--- src/rtl/fifo_pkg.sv ---
// Pointer helpers shared by both sides of the asynchronous FIFO.
// Functions work on 32-bit values; callers zero-extend and truncate to pointer width.
package fifo_pkg;

   localparam int GW = 32;

   function automatic int ptr_width(input int addr_width);
      return addr_width + 1;
   endfunction

   function automatic logic [GW-1:0] bin2gray(input logic [GW-1:0] b);
      return b ^ (b >> 1);
   endfunction

   function automatic logic [GW-1:0] gray2bin(input logic [GW-1:0] g);
      logic [GW-1:0] b;
      b[GW-1] = g[GW-1];
      for (int i = GW - 2; i >= 0; i--) begin
         b[i] = b[i+1] ^ g[i];
      end
      return b;
   endfunction

endpackage

--- src/rtl/fifo_out_skid.sv ---
// Two-entry in-order output buffer; push lands at the tail, pop removes the head.
// Zero added latency; head and count change only on push or pop.
module fifo_out_skid #(
   parameter int DATA_WIDTH = 8
) (
   input  logic                  clk,
   input  logic                  reset,
   input  logic                  push,
   input  logic [DATA_WIDTH-1:0] push_data,
   input  logic                  pop,
   output logic [1:0]            count,
   output logic [DATA_WIDTH-1:0] head
);

   logic [DATA_WIDTH-1:0] tail;

   always_ff @(posedge clk or posedge reset) begin
      if (reset) begin
         count <= 2'd0;
         head  <= '0;
         tail  <= '0;
      end else begin
         case ({push, pop})
            2'b10: begin
               if (count == 2'd0) head <= push_data;
               else               tail <= push_data;
               count <= count + 2'd1;
            end
            2'b01: begin
               head  <= tail;
               count <= count - 2'd1;
            end
            2'b11: begin
               // With one entry the incoming word becomes the new head directly.
               if (count == 2'd1) begin
                  head <= push_data;
               end else begin
                  head <= tail;
                  tail <= push_data;
               end
            end
            default: ;
         endcase
      end
   end

endmodule

--- src/rtl/async_fifo_rd_ctrl.sv ---
// Read-domain controller: owns the read pointer, fetches from RAM, presents FWFT stream.
// Sync pointer change to dout_valid is 3 cycles; prefetch holds at most 2 words under backpressure.
module async_fifo_rd_ctrl
   import fifo_pkg::*;
#(
   parameter int ADDR_WIDTH          = 3,
   parameter int DATA_WIDTH          = 8,
   parameter int ALMOST_EMPTY_THRESH = 1
) (
   input  logic                  clk,
   input  logic                  reset,
   input  logic [ADDR_WIDTH:0]   wptr_gray_sync,
   output logic [ADDR_WIDTH:0]   rptr_gray,
   output logic                  mem_ren,
   output logic [ADDR_WIDTH-1:0] mem_raddr,
   input  logic [DATA_WIDTH-1:0] mem_rdata,
   output logic [DATA_WIDTH-1:0] dout,
   output logic                  dout_valid,
   input  logic                  dout_ready,
   output logic                  empty,
   output logic                  almost_empty,
   output logic [ADDR_WIDTH:0]   rd_level
);

   localparam int PW = ptr_width(ADDR_WIDTH);
   localparam logic [PW-1:0] AE_TH = PW'(ALMOST_EMPTY_THRESH);

   logic [PW-1:0] rbin;
   logic [PW-1:0] rbin_nxt;
   logic [PW-1:0] rgray_nxt;
   logic [PW-1:0] wbin;
   logic [PW-1:0] level_nxt;
   logic          pend;
   logic [1:0]    out_cnt;
   logic [2:0]    occ;
   logic          pop;

   assign pop        = dout_valid && dout_ready;
   assign dout_valid = (out_cnt != 2'd0);
   assign mem_raddr  = rbin[ADDR_WIDTH-1:0];

   // Occupancy after this cycle counting the word in flight from RAM.
   assign occ     = {1'b0, out_cnt} + {2'b00, pend} - {2'b00, pop};
   assign mem_ren = !empty && (occ < 3'd2);

   assign rbin_nxt  = rbin + {{(PW-1){1'b0}}, mem_ren};
   assign rgray_nxt = PW'(bin2gray(GW'(rbin_nxt)));
   assign wbin      = PW'(gray2bin(GW'(wptr_gray_sync)));
   assign level_nxt = wbin - rbin_nxt;

   always_ff @(posedge clk or posedge reset) begin
      if (reset) begin
         rbin         <= '0;
         rptr_gray    <= '0;
         pend         <= 1'b0;
         empty        <= 1'b1;
         almost_empty <= 1'b1;
         rd_level     <= '0;
      end else begin
         rbin         <= rbin_nxt;
         rptr_gray    <= rgray_nxt;
         pend         <= mem_ren;
         empty        <= (rgray_nxt == wptr_gray_sync);
         almost_empty <= (level_nxt <= AE_TH);
         rd_level     <= level_nxt;
      end
   end

   fifo_out_skid #(
      .DATA_WIDTH(DATA_WIDTH)
   ) u_skid (
      .clk       (clk),
      .reset     (reset),
      .push      (pend),
      .push_data (mem_rdata),
      .pop       (pop),
      .count     (out_cnt),
      .head      (dout)
   );

endmodule

--- config.mk ---
export PLATFORM = asap7
export DESIGN_NAME = async_fifo_rd_ctrl
export DESIGN_NICKNAME = d
export VERILOG_FILES = /design/src/rtl/fifo_pkg.sv /design/src/rtl/fifo_out_skid.sv /design/src/rtl/async_fifo_rd_ctrl.sv
export SDC_FILE = /design/constraint.sdc
export NUM_CORES = 1
export LEC_CHECK = 0
export BUFFER_PORTS_ARGS = -buffer_cell BUFx2_ASAP7_75t_R
export CAP_MARGIN = 20
export CORE_UTILIZATION = 50
export CORNER = TC
export CTS_BUF_LIST = BUFx16f_ASAP7_75t_R
export CTS_CLUSTER_DIAMETER = 20
export CTS_CLUSTER_SIZE = 14
export DETAILED_ROUTE_END_ITERATION = 6
export MAX_ROUTING_LAYER = M5
export PLACE_DENSITY = 0.71
export SLEW_MARGIN = 20
export SYNTH_ARGS = -nofsm -noshare
export SYNTH_HDL_FRONTEND = slang
export SYNTH_SLANG_ARGS = --single-unit
--- constraint.sdc ---
# times in ps, capacitances in fF
create_clock -name clk -period 480 [get_ports clk]
set_clock_uncertainty 20 [all_clocks]
set_input_delay 24 -clock clk [delete_from_list [all_inputs] [get_ports clk]]
set_output_delay 24 -clock clk [all_outputs]
set_load 0.5 [all_outputs]
Word-level counts from Yosys, hierarchy flattened. Cells that the tools add are included.

Bits in registers: 33. Bits of input ports: 15. Output and inout port bits: 23. Word-level logic and storage cells: 46.

Add/sub/neg operators: 6. Magnitude comparators: 2. Equality and inequality tests: 8. Muxes and demuxes: 7. Bitwise operators: 4. Reductions and logical operators: 10.

Operators by type and width (number): two-way mux 8 bit (4); case mux 8 bit (3 select lines) (1); case mux 8 bit (2 select lines) (1); nonzero test 2 bit (3); adder 4 x 1 -> 4 bit (1); equality test 2 x 1 -> 1 bit (second input constant) (2); equality test 2 bit (second input constant) (2); equality test 4 bit (1); less-or-equal comparator 4 x 1 -> 1 bit (second input constant) (1); inequality test 2 bit (second input constant) (2); case mux 2 bit (2 select lines) (1); subtractor 4 bit (1); XOR 4 x 3 -> 4 bit (1); adder 2 x 1 -> 3 bit (1); < comparator 3 x 2 -> 1 bit (second input constant) (1); AND reduction 3 bit (1); nonzero test 3 bit (1); subtractor 3 x 1 -> 3 bit (1); XOR 1 bit (3); adder 2 x 1 -> 2 bit (second input constant) (1); logical AND 1 bit (2); zero test 2 bit (1); inequality test 2 x 1 -> 1 bit (second input constant) (1); AND reduction 2 bit (1); other kinds (2) (2).

Longest topological paths before layout. Gate-level depths: netlist of the first run.

Depth in word-level cells: 8. Depth in mapped cells: 11.

Cells and area by module. Synthesis of the first run repeated with hierarchy kept, for this count alone.

Cell total of the unflattened synthesis: 188. Area, all modules: 27.352 um2.

Modules (own cells, without submodules): async_fifo_rd_ctrl (times used 1, cells an instance 99, area an instance 13.924 um2, seq. area each 5.307 um2); fifo_out_skid (times used 1, cells an instance 89, area an instance 13.428 um2, seq. area each 6.823 um2).

Least setup slack after synthesis of the first run. No wires, ideal clock.

Path type: reg2reg. Start point: register u_skid.count[1]. End point: register almost_empty. Arrival time: 365.6 ps. Slack: 66.4 ps. Cell stages (with the launch flop): 12. Clock period less this slack: 413.6 ps. Cell sequence: DFFASRHQNx1 > BUFx6f > OA211x2 > AOI21x1 > INVx4 > XNOR2x2 > AND2x2 > FAx1 > FAx1 > XNOR2x2 > XNOR2x2 > NOR3x2.

Cells in the longest elaborated chain, start to end: 8. Elaborated cells between the ends (all ways): 9. Those cells by class: 4 x add/sub; 2 x order compare; 3 x reduce/logical.

RTL lines: from (decl) (RTL line fifo_out_skid.sv:11) `output logic [1:0] count,`; from (signal assigned) (RTL line fifo_out_skid.sv:27) `count <= count + 2'd1;`; from (signal assigned) (RTL line fifo_out_skid.sv:31) `count <= count - 2'd1;`; parallel branches: the longest is 2 deep, another holds adder 2 x 1 -> 3 bit; subtractor 3 x 1 -> 3 bit (*) (RTL line async_fifo_rd_ctrl.sv:43) `assign occ = {1'b0, out_cnt} + {2'b00, pend} - {2'b00, pop};`; < comparator 3 x 2 -> 1 bit (*) (RTL line async_fifo_rd_ctrl.sv:44) `assign mem_ren = !empty && (occ < 3'd2);`; logical AND 1 bit (*) (RTL line async_fifo_rd_ctrl.sv:44); net mem_ren (RTL line async_fifo_rd_ctrl.sv:14) `output logic mem_ren,`; adder 4 x 1 -> 4 bit (*) (RTL line async_fifo_rd_ctrl.sv:46) `assign rbin_nxt = rbin + {{(PW-1){1'b0}}, mem_ren};`; net rbin_nxt[0] (RTL line async_fifo_rd_ctrl.sv:29) `logic [PW-1:0] rbin_nxt;`; subtractor 4 bit (*) (RTL line async_fifo_rd_ctrl.sv:49) `assign level_nxt = wbin - rbin_nxt;`; net level_nxt[3] (RTL line async_fifo_rd_ctrl.sv:32) `logic [PW-1:0] level_nxt;`; less-or-equal comparator 4 x 1 -> 1 bit (*) (RTL line async_fifo_rd_ctrl.sv:64) `almost_empty <= (level_nxt <= AE_TH);`; to (signal assigned) (RTL line async_fifo_rd_ctrl.sv:64); to (decl) (RTL line async_fifo_rd_ctrl.sv:21) `output logic almost_empty,`.

Mark *: on every way through the listed nets, which the timed path passes. A chain may end at the register's enable or synchronous reset.

Final worst setup path of the first run.
Start point: register empty. End point: register almost_empty.

Cells in the longest elaborated chain, start to end: 5.

RTL lines: from (decl) (RTL line async_fifo_rd_ctrl.sv:20) `output logic empty,`; from (signal assigned) (RTL line async_fifo_rd_ctrl.sv:63) `empty <= (rgray_nxt == wptr_gray_sync);`; zero test 1 bit (RTL line async_fifo_rd_ctrl.sv:44); logical AND 1 bit (RTL line async_fifo_rd_ctrl.sv:44); adder 4 x 1 -> 4 bit (RTL line async_fifo_rd_ctrl.sv:46); net rbin_nxt[0] (RTL line async_fifo_rd_ctrl.sv:29); subtractor 4 bit (RTL line async_fifo_rd_ctrl.sv:49); net level_nxt[3] (RTL line async_fifo_rd_ctrl.sv:32); less-or-equal comparator 4 x 1 -> 1 bit (RTL line async_fifo_rd_ctrl.sv:64).

The timed path passes the listed nets, and every way through them passes these cells.

==> out/results.tsv, run 1 <==
metric	value	unit
Max-Cap Viols	0	
H-tree Lvls	2	
Leakage Power	21.4	nW
post_cts resized	0	
row count	26	
total routed wirelength	427	um
WP data required	478	ps
DR WL M4	22	um
share of cells above drive strength 1	0.393	
yosys warns	1	
Chip Height	9.17	um
CP Cell Sequence	OA211x2, AOI21x1, INVx4, XNOR2x2, AND2x2, FAx1, FAx1, XNOR2x2, XNOR2x2, NOR3x2	
Crit path top cell by count	XNOR2x2	
slew of the pin with the lowest slew margin	190	ps
clock transition at the registers of the reported paths	10	ps
CTS max path bufs	2	
Slowest-stage cell, CP	DFFASRHQNx1	
Max-Slew Margin vs Limit	0.407	
count leader, synth	DFFASRHQNx1	
first-pass GRT wire length	714	um
Synth Instances	171	
R2R setup slack	72	ps
Total GRT Usage	0.0844	
Placed Cells	288	
Slew Viols, Final	0	
die width	9.17	um
initial core utilization	0.514	
Area growth syn-to-layout	29.9	%
PwrDens	17900	mW/mm2
sequential fraction of the synthesis area	0.472	
CP max stage delay	62	ps
leading cell types by count after synthesis	DFFASRHQNx1 (32), INVx1 (28), NAND2x1 (23)	
CORE AREA	50.0	um2
Cell Count, Final, Fillers Out	304	
Max FO, Critical Path	11	
root buffer cell	BUFx16f	
nets@finish	268	
synthesized area per cell	0.150	um2
DRT Pass-1 Iters	3	
TNS Setup	0	ps
RSZ-0062 raised after global routing	no	
Setup WS pre-CTS	68.3	ps
worst r2r path cells	10	
timing startpoint of the critical path	empty$_DFF_PP1_	
CP Launch Type	flop	
CP Capture Point	almost_empty$_DFF_PP1_	
Max Fclk	2450	MHz
M3 WL	212	um
Clock Latency Late Sink	39	ps
Hold WC Path Type	in2reg	
synth top area cells	DFFASRHQNx1 (47%), XNOR2x2 (8.1%), NAND2x1 (7.8%)	
Critical Path Sink Type	flop	
GPL Wtd Cong	0.550	
largest net degree at the start of global routing	23	
GRT overflow	0	
mapped cell area	25.7	um2
Total Die Area	84.1	um2
Via density	5.58	
post-DP HPWL	330	um
worst vdd ir	3.99	mV
WL per Instance	1.40	um
Most used DFF post-synth	DFFASRHQNx1	
outcome	complete, no violations	
area leader, netlist	DFFASRHQNx1	
post-route minimum period	408	ps
#FFs+latches synth	32	
RR Endpoint	almost_empty$_DFF_PP1_	
Synth cell types	32	
Top Metal Used	M5	
M2 wire length	171	um
number of vias in the routed layout	1696	
critical path type	reg2reg	
worst hold start	dout_ready	
period utilization	0.851	
Detail Route Antenna Nets	0	
post-CTS setup buffers	0	
CTS Buf Count	5	
Antenna Cells	0	
Synth top area share	0.472	
drt drc	0	
Setup violations, final	0	
number of I/O pins	38	
vias in the first global route	1607	
DR iter-0 viols	34	
number of port buffers	37	
Reg2Reg Launch Point	empty$_DFF_PP1_	
final worst slack	71.6	ps
Arr. time, crit path	406	ps
async set or reset register ratio after synthesis	1.00	
CTS tree	done	
Final Hold Vio Count	0	
Num Clock Sinks	32	
cts hold-fix bufs	8	
through the flow:
| step | hold slack (ps) | total power [mW] | utilization | area [um2] |
|---|---|---|---|---|
| after floorplan | 14.7 | 0.436 | - | 27.1 |
| after global placement | 33.0 | 0.485 | 0.619 | 31.0 |
| after detailed placement | 33.2 | 0.488 | 0.619 | 31.0 |
| after CTS | 0.527 | 0.601 | 0.668 | 33.4 |
| after global routing | 1.95 | 0.620 | 0.668 | 33.4 |
| final | 1.40 | 0.597 | 0.668 | 33.4 |
registers in the layout, summed over array words and instances, names as in the netlist:
register,flops
rptr_gray,3
almost_empty,1
u_skid.head,8
u_skid.tail,8
u_skid.count,2
rbin,4
empty,1
pend,1
rd_level,4
per-layer routing:
| metal | global-route usage | up-vias |
|---|---|---|
| M6 | - | 0 |
| M5 | 0.0300 | 0 |
| M7 | - | - |
| M4 | 0.0168 | 24 |
| M1 | - | 674 |
| M2 | 0.145 | 929 |
| M3 | 0.126 | 69 |
cell families (layout without fill, tap and decap cells):
family,after synthesis,in the layout,share of synthesized area
DFF,32,32,0.472
AOI/OAI and AO/OA,44,44,0.189
other,1,32,0.00170
xor gates and xnor gates,16,16,0.100
and+or+nand+nor,40,40,0.147
buffers and inverters,36,86,0.0748
adders and majority gates,2,2,0.0159
worst max-delay path: cells and delay by family (launching register included):
family | cells | cell delay, ps
AOI/OAI and AO/OA | 2 | 80
xor gates and xnor gates | 3 | 108
adders and majority gates | 2 | 55
buffers and inverters | 1 | 22
DFF | 1 | 62
and+or+nand+nor | 2 | 38
cell type report:
class | instances | area [um2]
Clock buffer | 5 | 1.60
Clock inverter | 3 | 0.219
Fill cell | 259 | 16.6
Inverter | 30 | 1.37
Multi-Input combinational cell | 102 | 11.6
Sequential cell | 32 | 12.1
Tap cell | 52 | 1.52
Tie cell | 32 | 1.40
Timing Repair Buffer | 48 | 3.54
worst min-delay path by stage:
| stage | to | slack, ps | depth (start not counted) |
|---|---|---|---|
| 6_report | u_skid.count[1]$_DFFE_PP0P_ | 1 | 3 |
| 5_1_grt | u_skid.count[1]$_DFFE_PP0P_ | 2 | 3 |
| 4_1_cts | u_skid.count[1]$_DFFE_PP0P_ | 0.5 | 3 |
| 3_5_place_dp | u_skid.tail[5]$_DFFE_PP0P_ | 33 | 2 |
| 3_3_place_gp | u_skid.tail[3]$_DFFE_PP0P_ | 33 | 2 |
| 2_1_floorplan | u_skid.tail[0]$_DFFE_PP0P_ | 15 | 1 |
report_power, final:
| group | internal (mW) | total (mW) | leakage [nW] | switching (mW) |
|---|---|---|---|---|
| logic | 0.158 | 0.311 | 12.9 | 0.153 |
| registers | 0.146 | 0.175 | 5.74 | 0.0293 |
| clock network | 0.0741 | 0.110 | 2.79 | 0.0363 |
| total | 0.378 | 0.597 | 21.4 | 0.219 |
cells in the final DEF (no fill, tap or decap), types with 2 or more instances in the layout:
master       synthesis  routed
FAx1                 2       2
AND2x2               3       3
AND3x1               3       3
OR4x1                2       2
XNOR2x2             13      13
OA21x2              10      10
AOI21x1              5       5
BUFx3                0       3
OR3x1                3       3
DFFASRHQNx1         32      32
AND4x1               2       2
AOI211x1             2       2
INVx1               28      28
XOR2x2               2       2
TIEHIx1              1      32
NAND2x1             23      23
INVx2                1       2
INVx4                1       2
AO21x1              12      12
BUFx16f              0       5
OA211x2              9       9
OAI21x1              2       2
BUFx2                4      45
(Power assumes the default switching activity.)
==> run 2, diff against run 1 <==
Settings changed: CTS_BUF_LIST BUFx16f_ASAP7_75t_R to default.
==> run 2 against run 1 <==
- total power down 9.9%
- die area stayed put
- sequential power about the same
- utilization is 0.29 points lower
- final area is 0.44% lower
- final cell count up 4.3%
- critical endpoint unchanged
- largest power group unchanged
- highest routed layer unchanged
==> out/results.tsv, run 2 (synthesis gave the netlist of run 1 again) <==
metric	value	unit	change
H-tree Lvls	2		unchanged
RSZ-0062 raised after global routing	no		
Critical Path Sink Type	flop		
GPL Wtd Cong	0.550		unchanged
root buffer cell	BUFx2		
Setup WS pre-CTS	68.3	ps	unchanged
clock transition at the registers of the reported paths	33	ps	+23 ps
Top Metal Used	M5		
post-route minimum period	413	ps	+4.97 ps
Arr. time, crit path	426	ps	+20 ps
M3 WL	217	um	+2.4%
Final Hold Vio Count	0		unchanged
number of I/O pins	38		unchanged
CORE AREA	50.0	um2	unchanged
M2 wire length	175	um	+2.3%
vias in the first global route	1669		+3.9%
period utilization	0.861		+0.0104
Max FO, Critical Path	11		unchanged
Via density	5.55		-0.60%
worst r2r path cells	10		unchanged
CTS max path bufs	2		unchanged
nets@finish	281		+4.9%
post-DP HPWL	330	um	unchanged
total routed wirelength	438	um	+2.6%
commonest non-fill, non-tap cell in the layout	BUFx2		
PwrDens	16200	mW/mm2	-9.6%
WL per Instance	1.38	um	-1.6%
largest net degree at the start of global routing	23		unchanged
Max Fclk	2420	MHz	-1.2%
cell area after layout	33.3	um2	-0.44%
P_sw	212	uW	-3.2%
CP Launch Type	flop		
share of cells above drive strength 1	0.423		+0.0298
worst vdd ir	3.08	mV	-23%
Flop pwr share	0.323		+0.029
Hold WC Path Type	in2reg		
Max-Cap Viols	0		unchanged
DP Area	31.0	um2	unchanged
Sw Ratio	0.394		+0.0275
final worst slack	66.6	ps	-4.97 ps
DR WL M4	26	um	+18%
Antenna Cells	0		unchanged
P_int	326	uW	-14%
Leakage Power	20.4	nW	-4.8%
Clk pwr share	0.093		-0.092
register area	12.1	um2	unchanged
DRT Pass-1 Iters	4		+1
commonest non-fill, non-tap cells in the layout	BUFx2 (63), DFFASRHQNx1 (32), TIEHIx1 (32)		
worst hold start	mem_rdata[0]		
fin util	0.665		-0.00291
biggest regs	u_skid.head: 8 flops, u_skid.tail: 8 flops		
Comb power frac	0.584		+0.063
outcome	complete, no violations		
Total GRT Usage	0.0876		+0.00319
initial core utilization	0.514		unchanged
WP data required	493	ps	+15 ps
Fill cells	257		-0.77%
worst hold path depth	4		+1
Chip Height	9.17	um	unchanged
Total Die Area	84.1	um2	unchanged
number of port buffers	37		unchanged
die width	9.17	um	unchanged
Num Clock Sinks	32		unchanged
multi-input logic area	11.6	um2	unchanged
Detail Route Antenna Nets	0		unchanged
slew of the pin with the lowest slew margin	193	ps	+3.14 ps
post-CTS setup buffers	0		unchanged
WHS Endpoint	u_skid.tail[0]$_DFFE_PP0P_		
first-pass GRT wire length	744	um	+4.2%
critical path type	reg2reg		
CTS Buf Count	5		unchanged
GRT overflow	0		unchanged
DR iter-0 viols	28		-18%
Max-Slew Margin vs Limit	0.397		-0.00980
RR Endpoint	almost_empty$_DFF_PP1_		
number of vias in the routed layout	1758		+3.7%
row count	26		unchanged
Slew Viols, Final	0		unchanged
drt drc	0		unchanged
Reg2Reg Launch Point	empty$_DFF_PP1_		
Clock Latency Late Sink	52	ps	+13 ps
CTS tree	done		
TNS Setup	0	ps	unchanged
Area growth syn-to-layout	29.3	%	
R2R setup slack	67	ps	-5 ps
Setup violations, final	0		unchanged
[run 2: final cells by class]
type	instances	share of cell area
Clock buffer	6	0.0171
Clock inverter	2	0.00482
Inverter	30	0.0412
Multi-Input combinational cell	102	0.349
Sequential cell	32	0.365
Tap cell	52	0.0456
Tie cell	32	0.0421
Timing Repair Buffer	61	0.135
[run 2: worst max-delay path, stage by stage, from the launching register on]
cell and delay [ps]:
DFFASRHQNx1 69, OA211x2 48, AOI21x1 31, INVx4 23, XNOR2x2 34, AND2x2 24, FAx1 27, FAx1 28
XNOR2x2 35, XNOR2x2 40, NOR3x2 14
[run 2: worst max path at each step]
stage | startpoint | to | slack, ps | cells past startpoint
detailed placement | empty$_DFF_PP1_ | almost_empty$_DFF_PP1_ | 68 | 10
global placement | empty$_DFF_PP1_ | almost_empty$_DFF_PP1_ | 73 | 10
CTS | empty$_DFF_PP1_ | almost_empty$_DFF_PP1_ | 66 | 10
floorplan | u_skid.count[1]$_DFFE_PP0P_ | almost_empty$_DFF_PP1_ | 66 | 11
global route | empty$_DFF_PP1_ | almost_empty$_DFF_PP1_ | 54 | 10
finish | empty$_DFF_PP1_ | almost_empty$_DFF_PP1_ | 67 | 10
[run 2: routing by layer]
layer / track usage / vias to the layer above
M6: - / 0
M2: 0.150 / 958
M7: - / -
M4: 0.0225 / 23
M1: - / 700
M5: 0.0255 / 0
M3: 0.131 / 77
[run 2: metrics by stage]
stage	power, mW	cells	hold WS [ps]
floorplan	0.436	202	14.7
global placement	0.485	288	33.0
detailed placement	0.488	288	33.2
CTS	0.541	317	2.67
global route	0.561	317	1.35
finish	0.537	317	5.62
[run 2: timing repair]
item	4_1_cts	5_1_grt
hold buffers	21	0
gates resized for setup	0	0
endpoints found under the hold margin	37	0
[run 2: power groups by stage]
stage	logic (mW)	clock network [mW]	registers [mW]
2_1_floorplan	0.265	0	0.170
3_3_place_gp	0.309	0	0.176
3_5_place_dp	0.311	0	0.177
4_1_cts	0.316	0.0507	0.174
5_1_grt	0.331	0.0531	0.177
6_report	0.314	0.0498	0.174
==> run 3, diff against run 2 <==
Settings changed: PLACE_DENSITY 0.71 to 0.74, SETUP_SLACK_MARGIN from default to 10.0.
==> run 3 against run 2 <==
- register-to-register slack hardly changed
- utilization fell by 0.47 points
- total power fell by 0.91%
- critical path depth unchanged
- non-clock buffer count fell by 2
- sequential cell count is the same
- combinational power is essentially flat
==> out/results.tsv, run 3 (synthesis gave the netlist of run 1 again) <==
metric	value	unit	change
Comb power frac	0.587		+0.003
Placed Cells	288		unchanged
CTS Buf Count	5		unchanged
CP Cell Sequence	OA211x2, AOI21x1, INVx4, XNOR2x2, AND2x2, FAx1, FAx1, XNOR2x2, XNOR2x2, NOR3x2		
Max Fclk	2420	MHz	about the same
register area	12.1	um2	unchanged
TNS Setup	0	ps	unchanged
DR iter-0 viols	35		+25%
CP Launch Type	flop		
CP max stage delay	68	ps	about the same
root buffer cell	BUFx2		
WP data required	490	ps	-2 ps
Via density	5.63		+1.5%
P_sw	207	uW	-2.0%
R2R setup slack	66	ps	about the same
RSZ-0062 raised after global routing	no		
Crit path top cell by count	XNOR2x2		
number of vias in the routed layout	1767		+0.51%
Fill cells	264		+2.7%
CORE AREA	50.0	um2	unchanged
Sw Ratio	0.390		-0.00434
commonest non-fill, non-tap cell in the layout	BUFx2		
initial core utilization	0.514		unchanged
timing startpoint of the critical path	empty$_DFF_PP1_		
Arr. time, crit path	424	ps	-2 ps
Detail Route Antenna Nets	0		unchanged
critical path type	reg2reg		
share of cells above drive strength 1	0.416		-0.00661
Max FO, Critical Path	11		unchanged
final worst slack	66.4	ps	-0.212 ps
Clk pwr share	0.085		-0.008
outcome	complete, no violations		
vias in the first global route	1650		-1.1%
multi-input logic area	11.6	um2	unchanged
Antenna Cells	0		unchanged
Tot Pwr	532	uW	-0.91%
PwrDens	16100	mW/mm2	-0.21%
Total GRT Usage	0.0851		-0.00248
Setup WS pre-CTS	66.5	ps	-1.80 ps
post-DP HPWL	324	um	-2.1%
die width	9.17	um	unchanged
drt drc	0		unchanged
Cell Count, Final, Fillers Out	314		-0.95%
Max-Slew Margin vs Limit	0.330		-0.0674
Final Hold Vio Count	0		unchanged
Clock Latency Late Sink	49	ps	-2 ps
Critical Path Sink Type	flop		
CTS tree	done		
nets@finish	279		-0.71%
Reg2Reg Launch Point	empty$_DFF_PP1_		
H-tree Lvls	2		unchanged
GRT overflow	0		unchanged
biggest regs	u_skid.head: 8 flops, u_skid.tail: 8 flops		
Total Die Area	84.1	um2	unchanged
period utilization	0.862		about the same
Chip Height	9.17	um	unchanged
clock transition at the registers of the reported paths	29	ps	-4 ps
slew of the pin with the lowest slew margin	214	ps	+21.6 ps
Slowest-stage cell, CP	DFFASRHQNx1		
Slew Viols, Final	0		unchanged
Hold WC Path Type	in2async		
Leakage Power	20.1	nW	-1.4%
WL per Instance	1.36	um	-1.8%
first-pass GRT wire length	721	um	-3.1%
P_int	325	uW	-0.20%
Flop pwr share	0.327		+0.004
row count	26		unchanged
number of port buffers	37		unchanged
worst vdd ir	3.11	mV	+1.1%
number of I/O pins	38		unchanged
GPL Wtd Cong	0.541		-1.8%
post-route minimum period	414	ps	+0.211 ps
DRT Pass-1 Iters	3		-1
CTS max path bufs	2		unchanged
commonest non-fill, non-tap cells in the layout	BUFx2 (62), DFFASRHQNx1 (32), TIEHIx1 (32)		
Num Clock Sinks	32		unchanged
Setup violations, final	0		unchanged
post_cts resized	0		unchanged
Max-Cap Viols	0		unchanged
Area growth syn-to-layout	28.4	%	
largest net degree at the start of global routing	26		+13%
total routed wirelength	426	um	-2.7%
run 3: cell types whose count changed in the layout (fill, tap and decap cells not counted), sizes merged:
cell and delta:
BUF -1, INV -2
run 3: power groups by stage:
| stage | Clock [mW] | Sequential [mW] | Combinational [mW] |
|---|---|---|---|
| finish | 0.0455 | 0.174 | 0.313 |
| global route | 0.0488 | 0.177 | 0.329 |
| CTS | 0.0466 | 0.174 | 0.314 |
| detailed placement | 0 | 0.177 | 0.310 |
| global placement | 0 | 0.176 | 0.308 |
| floorplan | 0 | 0.170 | 0.265 |
run 3: metal layers:
metal  GRT usage  vias up  wire (um)
M7             -        -          0
M6             -        0          0
M5        0.0245        0         14
M4        0.0182       24         23
M3         0.123       86        205
M2         0.154      964        181
M1             -      693          -
run 3: worst paths after layout:
path | end | cells after the start
worst max-delay path | almost_empty$_DFF_PP1_ | 10
worst min-delay path | u_skid.tail[1]$_DFFE_PP0P_ | 2
worst max register to register | almost_empty$_DFF_PP1_ | 10
worst min register to register | u_skid.head[1]$_DFFE_PP0P_ | 2
max in group asynchronous | rd_level[1]$_DFF_PP0_ | 3
min in group clk | empty$_DFF_PP1_ | 4
run 3: timing repair:
item	CTS	global route
hold buffers	19	0
setup buffers	0	0
endpoints found under the setup margin	0	0
endpoints found under the hold margin	17	0
run 3: final cells by class:
class | count | share of cell area
Clock buffer | 7 | 0.0194
Inverter | 30 | 0.0415
Multi-Input combinational cell | 102 | 0.352
Sequential cell | 32 | 0.367
Tap cell | 52 | 0.0459
Tie cell | 32 | 0.0424
Timing Repair Buffer | 59 | 0.132
run 3: stage by stage:
stage          hold slack [ps]   util  instance area, um2
6_report                 0.562  0.660                33.0
3_5_place_dp              33.0  0.619                31.0
3_3_place_gp              32.8  0.619                31.0
4_1_cts                   2.28  0.660                33.0
2_1_floorplan             14.7      -                27.1
5_1_grt                   3.74  0.660                33.0
run 3: worst max-delay path, delay by kind of cell, from the launching register on:
family          cells  cell delay (ps)
compound gates      2               81
xor+xnor            3              108
fa+ha+maj           2               55
buf+inv             1               23
flops               1               68
simple gates        2               38
